==> src/rtl/w_194_seq_pkg.sv <==
// Shared encodings for the W_74HC194 command sequencer: command ops, register
// modes, FSM states and small decode helpers.
package w_194_pkg;

  typedef enum logic [1:0] {
    OP_HOLD = 2'b00,
    OP_SHR  = 2'b01,
    OP_SHL  = 2'b10,
    OP_LOAD = 2'b11
  } op_e;

  localparam logic [1:0] S_HOLD = 2'b00;
  localparam logic [1:0] S_SHR  = 2'b01;
  localparam logic [1:0] S_SHL  = 2'b10;
  localparam logic [1:0] S_LOAD = 2'b11;

  typedef enum logic {
    IDLE = 1'b0,
    RUN  = 1'b1
  } state_e;

  function automatic logic [1:0] mode_of(input op_e op);
    case (op)
      OP_SHR:  return S_SHR;
      OP_SHL:  return S_SHL;
      OP_LOAD: return S_LOAD;
      default: return S_HOLD;
    endcase
  endfunction

  // d[0] feeds right shifts, d[1] feeds left shifts; the unused input stays 0.
  function automatic logic [1:0] serial_of(input op_e op, input logic bit_v);
    case (op)
      OP_SHR:  return {1'b0, bit_v};
      OP_SHL:  return {bit_v, 1'b0};
      default: return 2'b00;
    endcase
  endfunction

endpackage

==> src/rtl/w_194_seq_if.sv <==
// Command handshake bundle between a command source and the w_194_seq sequencer.
interface w_194_seq_if #(
  parameter int unsigned CNT_W = 3
) ();
  import w_194_pkg::*;

  logic             cmd_valid;
  logic             cmd_ready;
  op_e              cmd_op;
  logic [CNT_W-1:0] cmd_cnt;
  logic [3:0]       cmd_data;

  modport master (
    output cmd_valid, cmd_op, cmd_cnt, cmd_data,
    input  cmd_ready
  );

  modport slave (
    input  cmd_valid, cmd_op, cmd_cnt, cmd_data,
    output cmd_ready
  );
endinterface

==> src/rtl/w_194_seq.sv <==
// Expands one LOAD / SHR / SHL / HOLD command at a time into the per-cycle
// s / d / par stream consumed by a downstream W_74HC194 on the same clock.
module w_194_seq
  import w_194_pkg::*;
#(
  parameter int unsigned CNT_W = 3
) (
  input  logic        clk,
  input  logic        mr,
  w_194_seq_if.slave  cmd,
  output logic [1:0]  s,
  output logic [1:0]  d,
  output logic [3:0]  par,
  output logic        busy,
  output logic        done
);

  state_e           state, state_n;
  op_e              op_q, op_n;
  logic [CNT_W-1:0] cnt_q, cnt_n;
  logic [CNT_W-1:0] step, step_n;
  logic [CNT_W-1:0] step_nx;
  logic [1:0]       idx_nx;
  logic [3:0]       data_q, data_n;
  logic [1:0]       s_n, d_n;
  logic [3:0]       par_n;
  logic             busy_n, done_n;
  logic             xfer;

  // A registered done while IDLE only happens in the N=0 acknowledge cycle.
  assign cmd.cmd_ready = mr && (state == IDLE) && !done;
  assign xfer          = cmd.cmd_valid && cmd.cmd_ready;
  assign step_nx       = step + CNT_W'(1);
  assign idx_nx        = 2'(step_nx);

  always_comb begin
    state_n = state;
    op_n    = op_q;
    cnt_n   = cnt_q;
    data_n  = data_q;
    step_n  = step;
    s_n     = S_HOLD;
    d_n     = '0;
    par_n   = par;
    busy_n  = 1'b0;
    done_n  = 1'b0;

    case (state)
      IDLE: begin
        if (xfer) begin
          op_n   = cmd.cmd_op;
          cnt_n  = cmd.cmd_cnt;
          data_n = cmd.cmd_data;
          step_n = '0;
          if (cmd.cmd_op == OP_LOAD) begin
            state_n = RUN;
            s_n     = S_LOAD;
            par_n   = cmd.cmd_data;
            busy_n  = 1'b1;
            done_n  = 1'b1;
          end else if (cmd.cmd_cnt == '0) begin
            done_n  = 1'b1;
          end else begin
            state_n = RUN;
            s_n     = mode_of(cmd.cmd_op);
            d_n     = serial_of(cmd.cmd_op, cmd.cmd_data[0]);
            busy_n  = 1'b1;
            done_n  = (cmd.cmd_cnt == CNT_W'(1));
          end
        end
      end
      RUN: begin
        // done marks the step currently on the outputs as the last one.
        if (done) begin
          state_n = IDLE;
          step_n  = '0;
        end else begin
          step_n = step_nx;
          s_n    = s;
          d_n    = serial_of(op_q, data_q[idx_nx]);
          busy_n = 1'b1;
          done_n = (step_nx == (cnt_q - CNT_W'(1)));
        end
      end
      default: state_n = IDLE;
    endcase
  end

  always_ff @(posedge clk) begin
    if (!mr) begin
      state  <= IDLE;
      op_q   <= OP_HOLD;
      cnt_q  <= '0;
      data_q <= '0;
      step   <= '0;
      s      <= S_HOLD;
      d      <= '0;
      par    <= '0;
      busy   <= 1'b0;
      done   <= 1'b0;
    end else begin
      state  <= state_n;
      op_q   <= op_n;
      cnt_q  <= cnt_n;
      data_q <= data_n;
      step   <= step_n;
      s      <= s_n;
      d      <= d_n;
      par    <= par_n;
      busy   <= busy_n;
      done   <= done_n;
    end
  end

endmodule

==> src/flat_wrapper.sv <==
// flat-port wrapper written by rule: the top's interface ports become plain ports
module w_194_seq_flat import w_194_pkg::*;
#(
  parameter int unsigned CNT_W = 3
)
  (clk, mr, s, d, par, busy, done, cmd_cmd_valid, cmd_cmd_op, cmd_cmd_cnt, cmd_cmd_data, cmd_cmd_ready);
  w_194_seq_if #(.CNT_W(CNT_W)) cmd_i ();
  input  logic clk;
  input  logic mr;
  output logic [1:0] s;
  output logic [1:0] d;
  output logic [3:0] par;
  output logic busy;
  output logic done;
  input wire logic [$bits(cmd_i.cmd_valid)-1:0] cmd_cmd_valid;
  input wire logic [$bits(cmd_i.cmd_op)-1:0] cmd_cmd_op;
  input wire logic [$bits(cmd_i.cmd_cnt)-1:0] cmd_cmd_cnt;
  input wire logic [$bits(cmd_i.cmd_data)-1:0] cmd_cmd_data;
  output wire logic [$bits(cmd_i.cmd_ready)-1:0] cmd_cmd_ready;
  assign cmd_i.cmd_valid = cmd_cmd_valid;
  assign cmd_i.cmd_op = cmd_cmd_op;
  assign cmd_i.cmd_cnt = cmd_cmd_cnt;
  assign cmd_i.cmd_data = cmd_cmd_data;
  assign cmd_cmd_ready = cmd_i.cmd_ready;
  w_194_seq #(.CNT_W(CNT_W)) u_core (.clk(clk), .mr(mr), .cmd(cmd_i), .s(s), .d(d), .par(par), .busy(busy), .done(done));
endmodule
==> config.mk <==
export PLATFORM = asap7
export DESIGN_NAME = w_194_seq_flat
export DESIGN_NICKNAME = d
export VERILOG_FILES = /design/src/rtl/w_194_seq_pkg.sv /design/src/rtl/w_194_seq_if.sv /design/src/rtl/w_194_seq.sv /design/src/flat_wrapper.sv
export SDC_FILE = /design/constraint.sdc
export NUM_CORES = 1
export LEC_CHECK = 0
export BUFFER_PORTS_ARGS = -buffer_cell BUFx2_ASAP7_75t_R
export CAP_MARGIN = 0
export CORE_AREA = 1.5 1.5 6.5 7.6
export CORNER = TC
export CTS_BUF_LIST = BUFx8_ASAP7_75t_R
export CTS_CLUSTER_SIZE = 24
export DETAILED_ROUTE_END_ITERATION = 10
export DIE_AREA = 0 0 8 9.1
export PLACE_DENSITY = 0.78
export SLEW_MARGIN = 20
export SYNTH_ARGS = -nofsm -noshare
export SYNTH_HDL_FRONTEND = slang
export SYNTH_SLANG_ARGS = --single-unit
==> constraint.sdc <==
# times in ps, capacitances in fF
create_clock -name clk -period 250 [get_ports clk]
set_clock_uncertainty 5 [all_clocks]
set_input_delay 50 -clock clk [delete_from_list [all_inputs] [get_ports clk]]
set_output_delay 50 -clock clk [all_outputs]
set_load 1 [all_outputs]
---- Word level (Yosys, flattened, before mapping) ----
Index checks and enable logic that the tools add are counted.
W data, S select, Z words.
storage, ports and cells
  register bits after elaboration ......... 22
  bits of input ports ..................... 12
  word-level logic and storage cells ...... 57
  output and inout port bits .............. 11
cells by class
  bitwise logic cells ..................... 1
  reductions and logical operators ........ 7
  eq/ne operators ......................... 9
  multiplexer cells ....................... 28
  add/sub/neg operators ................... 2
  magnitude comparators ................... 1
operator list
  operator               number
  $pmux W2 S2            5
  $mux W2                8
  $mux W1                9
  $eq A2 B2 Y1 const B   3
  $mux W3                2
  $pmux W3 S2            1
  $eq A2 B1 Y1 const B   2
  $pmux W1 S2            2
  $add A3 B1 Y3 const B  1
  $eq A3 B1 Y1 const B   1
  $eq A3 B3 Y1           1
  $logic_and A1 B1 Y1    3
  $logic_not A3 Y1       1
  $lt A2 B3 Y1 const B   1
  $reduce_and A3 Y1      1
  $sub A3 B1 Y3 const B  1
  $bmux W1 S2            1
  $ne A2 B1 Y1 const B   1
  $ne A2 B2 Y1 const B   1
  $reduce_and A2 Y1      1
  $logic_not A1 Y1       1
  $not A1 Y1             1

---- Logic depth before layout (Yosys ltp) ----
Gate-level depths: netlist of the first run.
  depth in word-level cells ............... 6
  mapped depth ............................ 6
  gate-level depth less buffers ........... 4

---- Worst setup path before layout of the first run ----
OpenSTA, ideal clock, no wires.
  kind .................................... reg-to-reg
  start point ............................. register u_core.busy (netlist name)
  end point ............................... register u_core.s[1]
  stages on the path, launching flop included .. 6
  arrival ................................. 202.1 ps
  data required time ...................... 224.9 ps
  path buffers ............................ 1
  clock period less this slack ............ 227.2 ps
  path slack .............................. 22.8 ps
  setup time .............................. 20.1 ps
  path through ............................ DFFHQNx1 AND4x1 BUFx6f AND3x2 AO21x1 OA211x2
RTL lines
  what                    line              source
  end signal: assignment  w_194_seq.sv:107  s <= s_n;
  end: declaration        w_194_seq.sv:11   output logic [1:0] s,

==> results of run 1 <==
[synth_stat cells, types with 2 or more instances]
library cell	number	area, um2
DFFHQNx1	22	6.42
INVx1	18	0.787
OA211x2	17	1.98
NAND2x1	13	1.14
AND2x2	7	0.612
AND3x1	4	0.350
OA21x2	4	0.408
AO32x1	3	0.350
NOR2x1	3	0.262
OR3x1	3	0.262
XNOR2x2	3	0.481
AND4x1	2	0.204
BUFx2	2	0.146
BUFx6f	2	0.292
INVx3	2	0.146
OR2x4	2	0.233
[per-stage QoR]
step	hold slack [ps]	std cells	instance area (um2)
final	32.5	187	19.0
after global routing	31.9	187	19.0
after CTS	32.8	187	19.0
after detailed placement	71.9	183	18.3
after global placement	71.4	183	18.3
after floorplan	55.4	118	15.8
[cell families (layout without fill, tap and decap cells)]
logic type | Yosys count | count (layout)
xor gates and xnor gates | 5 | 5
buffers and inverters | 26 | 51
DFF | 22 | 22
AOI/OAI and AO/OA | 27 | 27
and+or+nand+nor | 38 | 38
[routing by layer]
metal | track usage, % | vias up | wire (um)
M1 | - | 444 | -
M2 | 8.99 | 554 | 98
M3 | 9.96 | 46 | 132
M4 | 1.75 | 15 | 22
M5 | 1.88 | 0 | 13
M6 | 0 | 0 | 0
M7 | 0 | - | 0
[area by class of cell]
type | count | area (um2)
multi-input cells | 70 | 7.65
inverters | 20 | 0.933
well taps | 44 | 1.28
fillers | 166 | 10.5
clock buffers | 4 | 0.700
flip-flops and latches | 22 | 6.42
repair buffers | 27 | 2.04
[critical path, cell delays in order, from the launching register on]
cell and delay, ps:
DFFHQNx1 62, BUFx3 27, AND3x1 25, BUFx2 19
[worst max-delay path by stage]
stage                    end  slack [ps]         from  cells after the start
2_1_floorplan    u_core.s[1]          23  u_core.busy                      5
3_3_place_gp   u_core.par[1]          19  u_core.done                      5
3_5_place_dp   u_core.par[2]          18  u_core.done                      5
4_1_cts        cmd_cmd_ready          16  u_core.busy                      3
5_1_grt        cmd_cmd_ready          10  u_core.busy                      3
6_report       cmd_cmd_ready          16  u_core.busy                      3
[state kept, by name, summed over array words and instances (netlist names)]
| signal | cells |
|---|---|
| u_core.step | 3 |
| u_core.op_q | 2 |
| u_core.par | 4 |
| u_core.data_q | 4 |
| u_core.done | 1 |
| u_core.s | 2 |
| u_core.busy | 1 |
| u_core.d | 2 |
| u_core.cnt_q | 3 |
[where the power goes]
part	leakage, nW	internal, mW	total [mW]	switching [mW]
Sequential	4.90	0.113	0.118	0.00493
Clock	0.955	0.0543	0.0871	0.0328
Combinational	11.3	0.0256	0.0451	0.0195
==> run summary, run 1 <==
status - completed
simple-gate share of the synthesized area - 23.5%
largest net degree at the start of global routing - 16
share of layout cells above drive strength 1 - 49.7%
drt pass-1 iters - 2
clk root buf - BUFx8
boundary pin count - 23
Worst slew margin - 77.2%
Residual DRC - 0
vias in the first global route - 1,095
worst reg2reg path depth - 5
Critical Path End Type - output pin
global-route wire length before repair - 455 um
minimum clock period - 234 ps
starting density of the core - 53.5%
HP Class - in2reg
max-cap violations - 0
Synth Warn # - 1
nets - 156
VDD IR max - 0.00716 V
Initial DRC Count - 17
Clock Latency Late Sink - 45 ps
worst path arrival time - 179 ps
TritonCTS clock tree - built
max-slew violations - 0
pwr/cell area - 13,200 mW/mm2
CTS Hold Bufs - 0
post-synthesis compound-gate area fraction - 19.9%
hold path startpoint - cmd_cmd_data[2]
Post-Syn Area - 15.8 um2
Avg WL per Cell - 1.42 um
Tot Pwr - 0.250 mW
r2r endpoint - u_core.par[3]
most frequent cells in the layout - 22 x BUFx2, 22 x DFFHQNx1, 18 x INVx1
core area - 29.5 um2
kind of start point of the critical path - flip-flop
Synth Flop Type - DFFHQNx1
worst hold stages - 2
Final Setup Violations - 0
GRT overflow - 0
Antenna Nets Post-Route - 0
setup TNS - 0 ps
final worst-path setup slack - 16.4 ps
post-synthesis sequential area ratio - 40.6%
post-layout utilization of the core - 64.5%
dpl hpwl - 211 um
H-tree levels - 1
Max Root-Sink Buffers - 2
CP Class - reg2out
Tot GR Track Use - 4.66%
Post-CTS Setup Inserts - 0
num rows - 22
Synth Instances - 118
setup slack, reg-to-reg - 20 ps
TritonCTS buffer count - 3
routability congestion estimate - 0.498
Critical Path RT - 195 ps
Worst-Margin Slew - 73.0 ps
die area - 72.8 um2
Setup WS pre-CTS - 18.2 ps
unrepaired setup endpoints after global routing - no
Static Leak - 17.1 nW
Worst Path Max Fanout - 4
drt total wl - 265 um
chip width - 8 um
adder-cell share of the synthesized area - 0%
Yosys reg bits - 22
Via Count - 1,059
Mapped Nets - 130
WHS Endpoint - u_core.par[2]
Vias/cell - 5.66
number of port buffers - 22
main combinational cell family by area after synthesis - simple AND/OR/NAND/NOR gates
XOR/XNOR Fraction of Synth Area - 5.17%
count of cell types in the netlist - 27
fmax - 4.28 GHz
Ant. Diodes - 0
reg2reg start - u_core.done
Die H - 9.10 um
P&R area growth vs syn - 20.5%
FFs w/ async S/R, synth - 0%
Post-CTS Resized - 0
syn avg cell area - 0.134 um2
hold violation total from the final report - 0
clock slew at reported path FFs - 16 ps
fin crit share - 93.5%
clk sinks - 22
No activity file was read; power rests on OpenSTA's default activity.
==> inputs of run 2 (changes only) <==
--- a/config.mk
+++ b/config.mk
@@ -7,13 +7,15 @@
 export LEC_CHECK = 0
 export BUFFER_PORTS_ARGS = -buffer_cell BUFx2_ASAP7_75t_R
 export CAP_MARGIN = 0
-export CORE_AREA = 1.5 1.5 6.5 7.6
+export CELL_PAD_IN_SITES_DETAIL_PLACEMENT = 0
+export CELL_PAD_IN_SITES_GLOBAL_PLACEMENT = 1
+export CORE_AREA = 1.5 1.5 7.1 8.3
 export CORNER = TC
 export CTS_BUF_LIST = BUFx8_ASAP7_75t_R
 export CTS_CLUSTER_SIZE = 24
 export DETAILED_ROUTE_END_ITERATION = 10
-export DIE_AREA = 0 0 8 9.1
-export PLACE_DENSITY = 0.78
+export DIE_AREA = 0 0 8.6 9.8
+export PLACE_DENSITY = 0.79
 export SLEW_MARGIN = 20
 export SYNTH_ARGS = -nofsm -noshare
 export SYNTH_HDL_FRONTEND = slang
==> run summary, run 2 (synthesized netlist as in run 1, its figures left out) <==
CP peak stage delay - 69 ps
Worst Path Max Fanout - 4
Post-CTS Resized - 0
biggest regs - u_core.data_q x4, u_core.par x4
Residual DRC - 0
Crit path buffers/inverters - 2
TritonCTS buffer count - 3
core area - 36.0 um2
routability congestion estimate - 0.483
hold path startpoint - cmd_cmd_cnt[0]
cell breakdown of the critical path - BUFx3, AND3x1, BUFx2
GRT overflow - 0
drt total wl - 265 um
Pint - 0.181 mW
Crit path max-delay family - flip-flops
die area - 84.3 um2
worst path arrival time - 185 ps
Critical-path top delay cell - DFFHQNx1
kind of start point of the critical path - flip-flop
clock slew at reported path FFs - 17 ps
fmax - 4.17 GHz
Antenna Nets Post-Route - 0
number of port buffers - 22
clk sinks - 22
CTS Hold Bufs - 0
Vias/cell - 5.52
Tot GR Track Use - 3.84%
switching share of power - 24.5%
Die H - 9.80 um
setup TNS - 0 ps
hold violation total from the final report - 0
r2r endpoint - u_core.par[1]
most frequent cells in the layout - 22 x BUFx2, 22 x DFFHQNx1, 18 x INVx1
Combinational Power Share - 18.5%
power share of the clock group - 32.2%
final std cells w/o fill - 191
Final Setup Violations - 0
Critical Path End Type - output pin
setup slack, reg-to-reg - 24 ps
P&R area growth vs syn - 20.6%
max-slew violations - 0
Setup WS pre-CTS - 20.8 ps
Static Leak - 17.0 nW
Worst slew margin - 77.9%
worst reg2reg path depth - 5
Post-CTS Setup Inserts - 0
Initial DRC Count - 46
drt pass-1 iters - 3
chip width - 8.60 um
share of layout cells above drive strength 1 - 49.7%
hold slack - 32.2 ps
num rows - 24
Critical Path RT - 195 ps
Via Count - 1,055
# placed instances - 187
Max Root-Sink Buffers - 2
Clock Latency Late Sink - 45 ps
HP Class - in2reg
nets - 156
starting density of the core - 43.8%
H-tree levels - 1
VDD IR max - 0.00653 V
WHS Endpoint - u_core.cnt_q[0]
minimum clock period - 240 ps
status - completed
dpl hpwl - 213 um
Seq pwr share - 49.2%
vias in the first global route - 1,025
pwr/cell area - 12,600 mW/mm2
unrepaired setup endpoints after global routing - no
final worst-path setup slack - 9.93 ps
worst hold stages - 2
clk root buf - BUFx8
post-layout utilization of the core - 52.8%
largest net degree at the start of global routing - 16
NetSw - 0.0587 mW
TritonCTS clock tree - built
global-route wire length before repair - 438 um
reg2reg start - u_core.done
Worst-Margin Slew - 70.9 ps
fin crit share - 96.0%
Avg WL per Cell - 1.39 um
CP Class - reg2out
boundary pin count - 23
Ant. Diodes - 0
max-cap violations - 0
[run 2: cell types whose count changed in the layout (fill, tap and decap cells not counted)]
cell and delta:
BUFx8 -1, INVx3 +1
[run 2: power groups by stage]
| stage | Combinational, mW | Sequential, mW | Clock [mW] |
|---|---|---|---|
| floorplan | 0.0360 | 0.121 | 0 |
| global placement | 0.0446 | 0.122 | 0 |
| detailed placement | 0.0448 | 0.122 | 0 |
| CTS | 0.0450 | 0.118 | 0.0780 |
| global route | 0.0467 | 0.119 | 0.0805 |
| finish | 0.0445 | 0.118 | 0.0773 |
[run 2: worst reg2reg max path: cells and delay by family, from the launching register on]
family	cells	stage delay [ps]
and+or+nand+nor	3	83
buffers and inverters	1	30
AOI/OAI and AO/OA	1	27
DFF	1	70
[run 2: final cells by class]
class	count	area, um2
clock inverter	1	0.0729
sequential	22	6.42
fill	208	17.0
tap	48	1.40
inverter	20	0.933
timing repair buffer	27	2.04
multi-input combinational	70	7.65
clock buffer	3	0.525
[run 2: worst max-delay path by stage]
stage	startpoint	endpoint	slack, ps	cells past startpoint
detailed placement	u_core.done	u_core.par[3]	21	5
global placement	u_core.done	u_core.par[1]	22	5
global route	u_core.busy	cmd_cmd_ready	5	3
finish	u_core.busy	cmd_cmd_ready	10	3
CTS	u_core.busy	cmd_cmd_ready	8	3
floorplan	u_core.busy	u_core.s[1]	23	5
[run 2: through the flow]
stage               total power, mW  instance area [um2]
floorplan                     0.157                 15.8
global placement              0.166                 18.4
detailed placement            0.167                 18.4
CTS                           0.241                 19.0
global route                  0.246                 19.0
finish                        0.240                 19.0
[run 2: routing by layer]
layer  vias up  track usage (%)  routed length (um)
M1         445                -                   -
M2         547             7.92                 109
M3          49             7.33                 119
M4          14             1.89                  24
M5           0             1.59                  12
M6           0                0                   0
M7           -                0                   0
==> inputs of run 3 (changes only) <==
--- a/config.mk
+++ b/config.mk
@@ -6,16 +6,15 @@
 export NUM_CORES = 1
 export LEC_CHECK = 0
 export BUFFER_PORTS_ARGS = -buffer_cell BUFx2_ASAP7_75t_R
-export CAP_MARGIN = 0
 export CELL_PAD_IN_SITES_DETAIL_PLACEMENT = 0
 export CELL_PAD_IN_SITES_GLOBAL_PLACEMENT = 1
-export CORE_AREA = 1.5 1.5 7.1 8.3
+export CORE_AREA = 1.5 1.5 7.9 7.5
 export CORNER = TC
 export CTS_BUF_LIST = BUFx8_ASAP7_75t_R
 export CTS_CLUSTER_SIZE = 24
 export DETAILED_ROUTE_END_ITERATION = 10
-export DIE_AREA = 0 0 8.6 9.8
-export PLACE_DENSITY = 0.79
+export DIE_AREA = 0 0 9.4 9
+export PLACE_DENSITY = 0.77
 export SLEW_MARGIN = 20
 export SYNTH_ARGS = -nofsm -noshare
 export SYNTH_HDL_FRONTEND = slang
==> run summary, run 3 (synthesized netlist as in run 1, its figures left out) <==
max-slew violations - 0
Residual DRC - 0
GRT overflow - 0
Tot GR Track Use - 3.99%
multi-input logic area - 7.65 um2
largest net degree at the start of global routing - 16
hold slack - 31.8 ps
core area - 36.1 um2
Critical Path RT - 281 ps
design area - 18.8 um2
drt total wl - 263 um
max-cap violations - 0
num rows - 21
Seq. cell area - 6.42 um2
CTS Hold Bufs - 0
Worst Path Max Fanout - 8
Static Leak - 16.8 nW
boundary pin count - 23
die area - 84.6 um2
VDD IR max - 0.00478 V
fin crit share - 94.3%
TritonCTS buffer count - 3
worst path arrival time - 267 ps
Avg WL per Cell - 1.43 um
number of port buffers - 22
setup slack, reg-to-reg - 14 ps
biggest regs - u_core.data_q x4, u_core.par x4
H-tree levels - 1
Post-CTS Setup Inserts - 0
minimum clock period - 236 ps
global-route wire length before repair - 439 um
status - completed
Max Root-Sink Buffers - 2
Ant. Diodes - 0
fmax - 4.24 GHz
hold violation total from the final report - 0
Via Count - 1,034
nets - 155
Clock Latency Late Sink - 46 ps
fill cell count - 204
P&R area growth vs syn - 18.9%
drt pass-1 iters - 2
Initial DRC Count - 28
CP Class - reg2reg
TritonCTS clock tree - built
clk root buf - BUFx8
clock slew at reported path FFs - 17 ps
dpl hpwl - 205 um
Worst-Margin Slew - 72.2 ps
Worst slew margin - 77.4%
pwr/cell area - 12,800 mW/mm2
Final Setup Violations - 0
starting density of the core - 43.7%
share of layout cells above drive strength 1 - 49.3%
setup TNS - 0 ps
Vias/cell - 5.62
routability congestion estimate - 0.479
placed inst area - 18.2 um2
HP Class - in2reg
chip width - 9.40 um
Antenna Nets Post-Route - 0
Critical Path End Type - flip-flop
unrepaired setup endpoints after global routing - no
kind of start point of the critical path - flip-flop
Die H - 9 um
vias in the first global route - 995
Post-CTS Resized - 0
clk sinks - 22
most frequent cells in the layout - 22 x BUFx2, 22 x DFFHQNx1, 18 x INVx1
run 3: changes by cell type in the layout (fill, tap and decap cells not counted):
| cell | before | now |
|---|---|---|
| BUFx3 | 5 | 4 |
run 3: per-layer routing:
layer / up-vias / GRT usage [%] / wire length [um]
M2: 541 / 8.88 / 114
M6: 0 / 0 / 0
M3: 38 / 7.18 / 110
M7: - / 0 / 0
M4: 13 / 2.22 / 22
M1: 442 / - / -
M5: 0 / 1.33 / 14
run 3: where the power goes:
part / internal (mW) / leakage, nW / switching, mW
combinational: 0.0250 / 11.1 / 0.0187
sequential: 0.113 / 4.90 / 0.00519
clock: 0.0426 / 0.793 / 0.0348
run 3: cell type report:
cell class              instances  share of cell area (%)
multi-input cells              70                    40.8
flip-flops and latches         22                    34.2
repair buffers                 26                    10.4
well taps                      42                    6.52
inverters                      20                    4.97
clock buffers                   3                    2.80
clock inverters                 1                   0.388
run 3: critical path: stages (launching register included):
cell      delay, ps
DFFHQNx1         75
AND4x1           43
BUFx3            29
AND2x2           25
AO221x1          30
AND2x4           19
run 3: path summary, 6_finish.rpt:
check	from	end	cells after the start
worst min register to register	u_core.op_q[0]	u_core.d[1]	3
worst min-delay path	cmd_cmd_data[2]	u_core.par[2]	2
worst max-delay path	u_core.busy	u_core.s[0]	5
worst max register to register	u_core.busy	u_core.s[0]	5
run 3: metrics by stage:
step	worst slack (ps)	power (mW)	util [%]	instances
floorplan	22.8	0.157	-	118
global placement	18.5	0.166	50.3	180
detailed placement	16.3	0.166	50.3	180
CTS	16.5	0.241	52.0	184
global route	8.99	0.246	52.0	184
finish	14.1	0.239	52.0	184
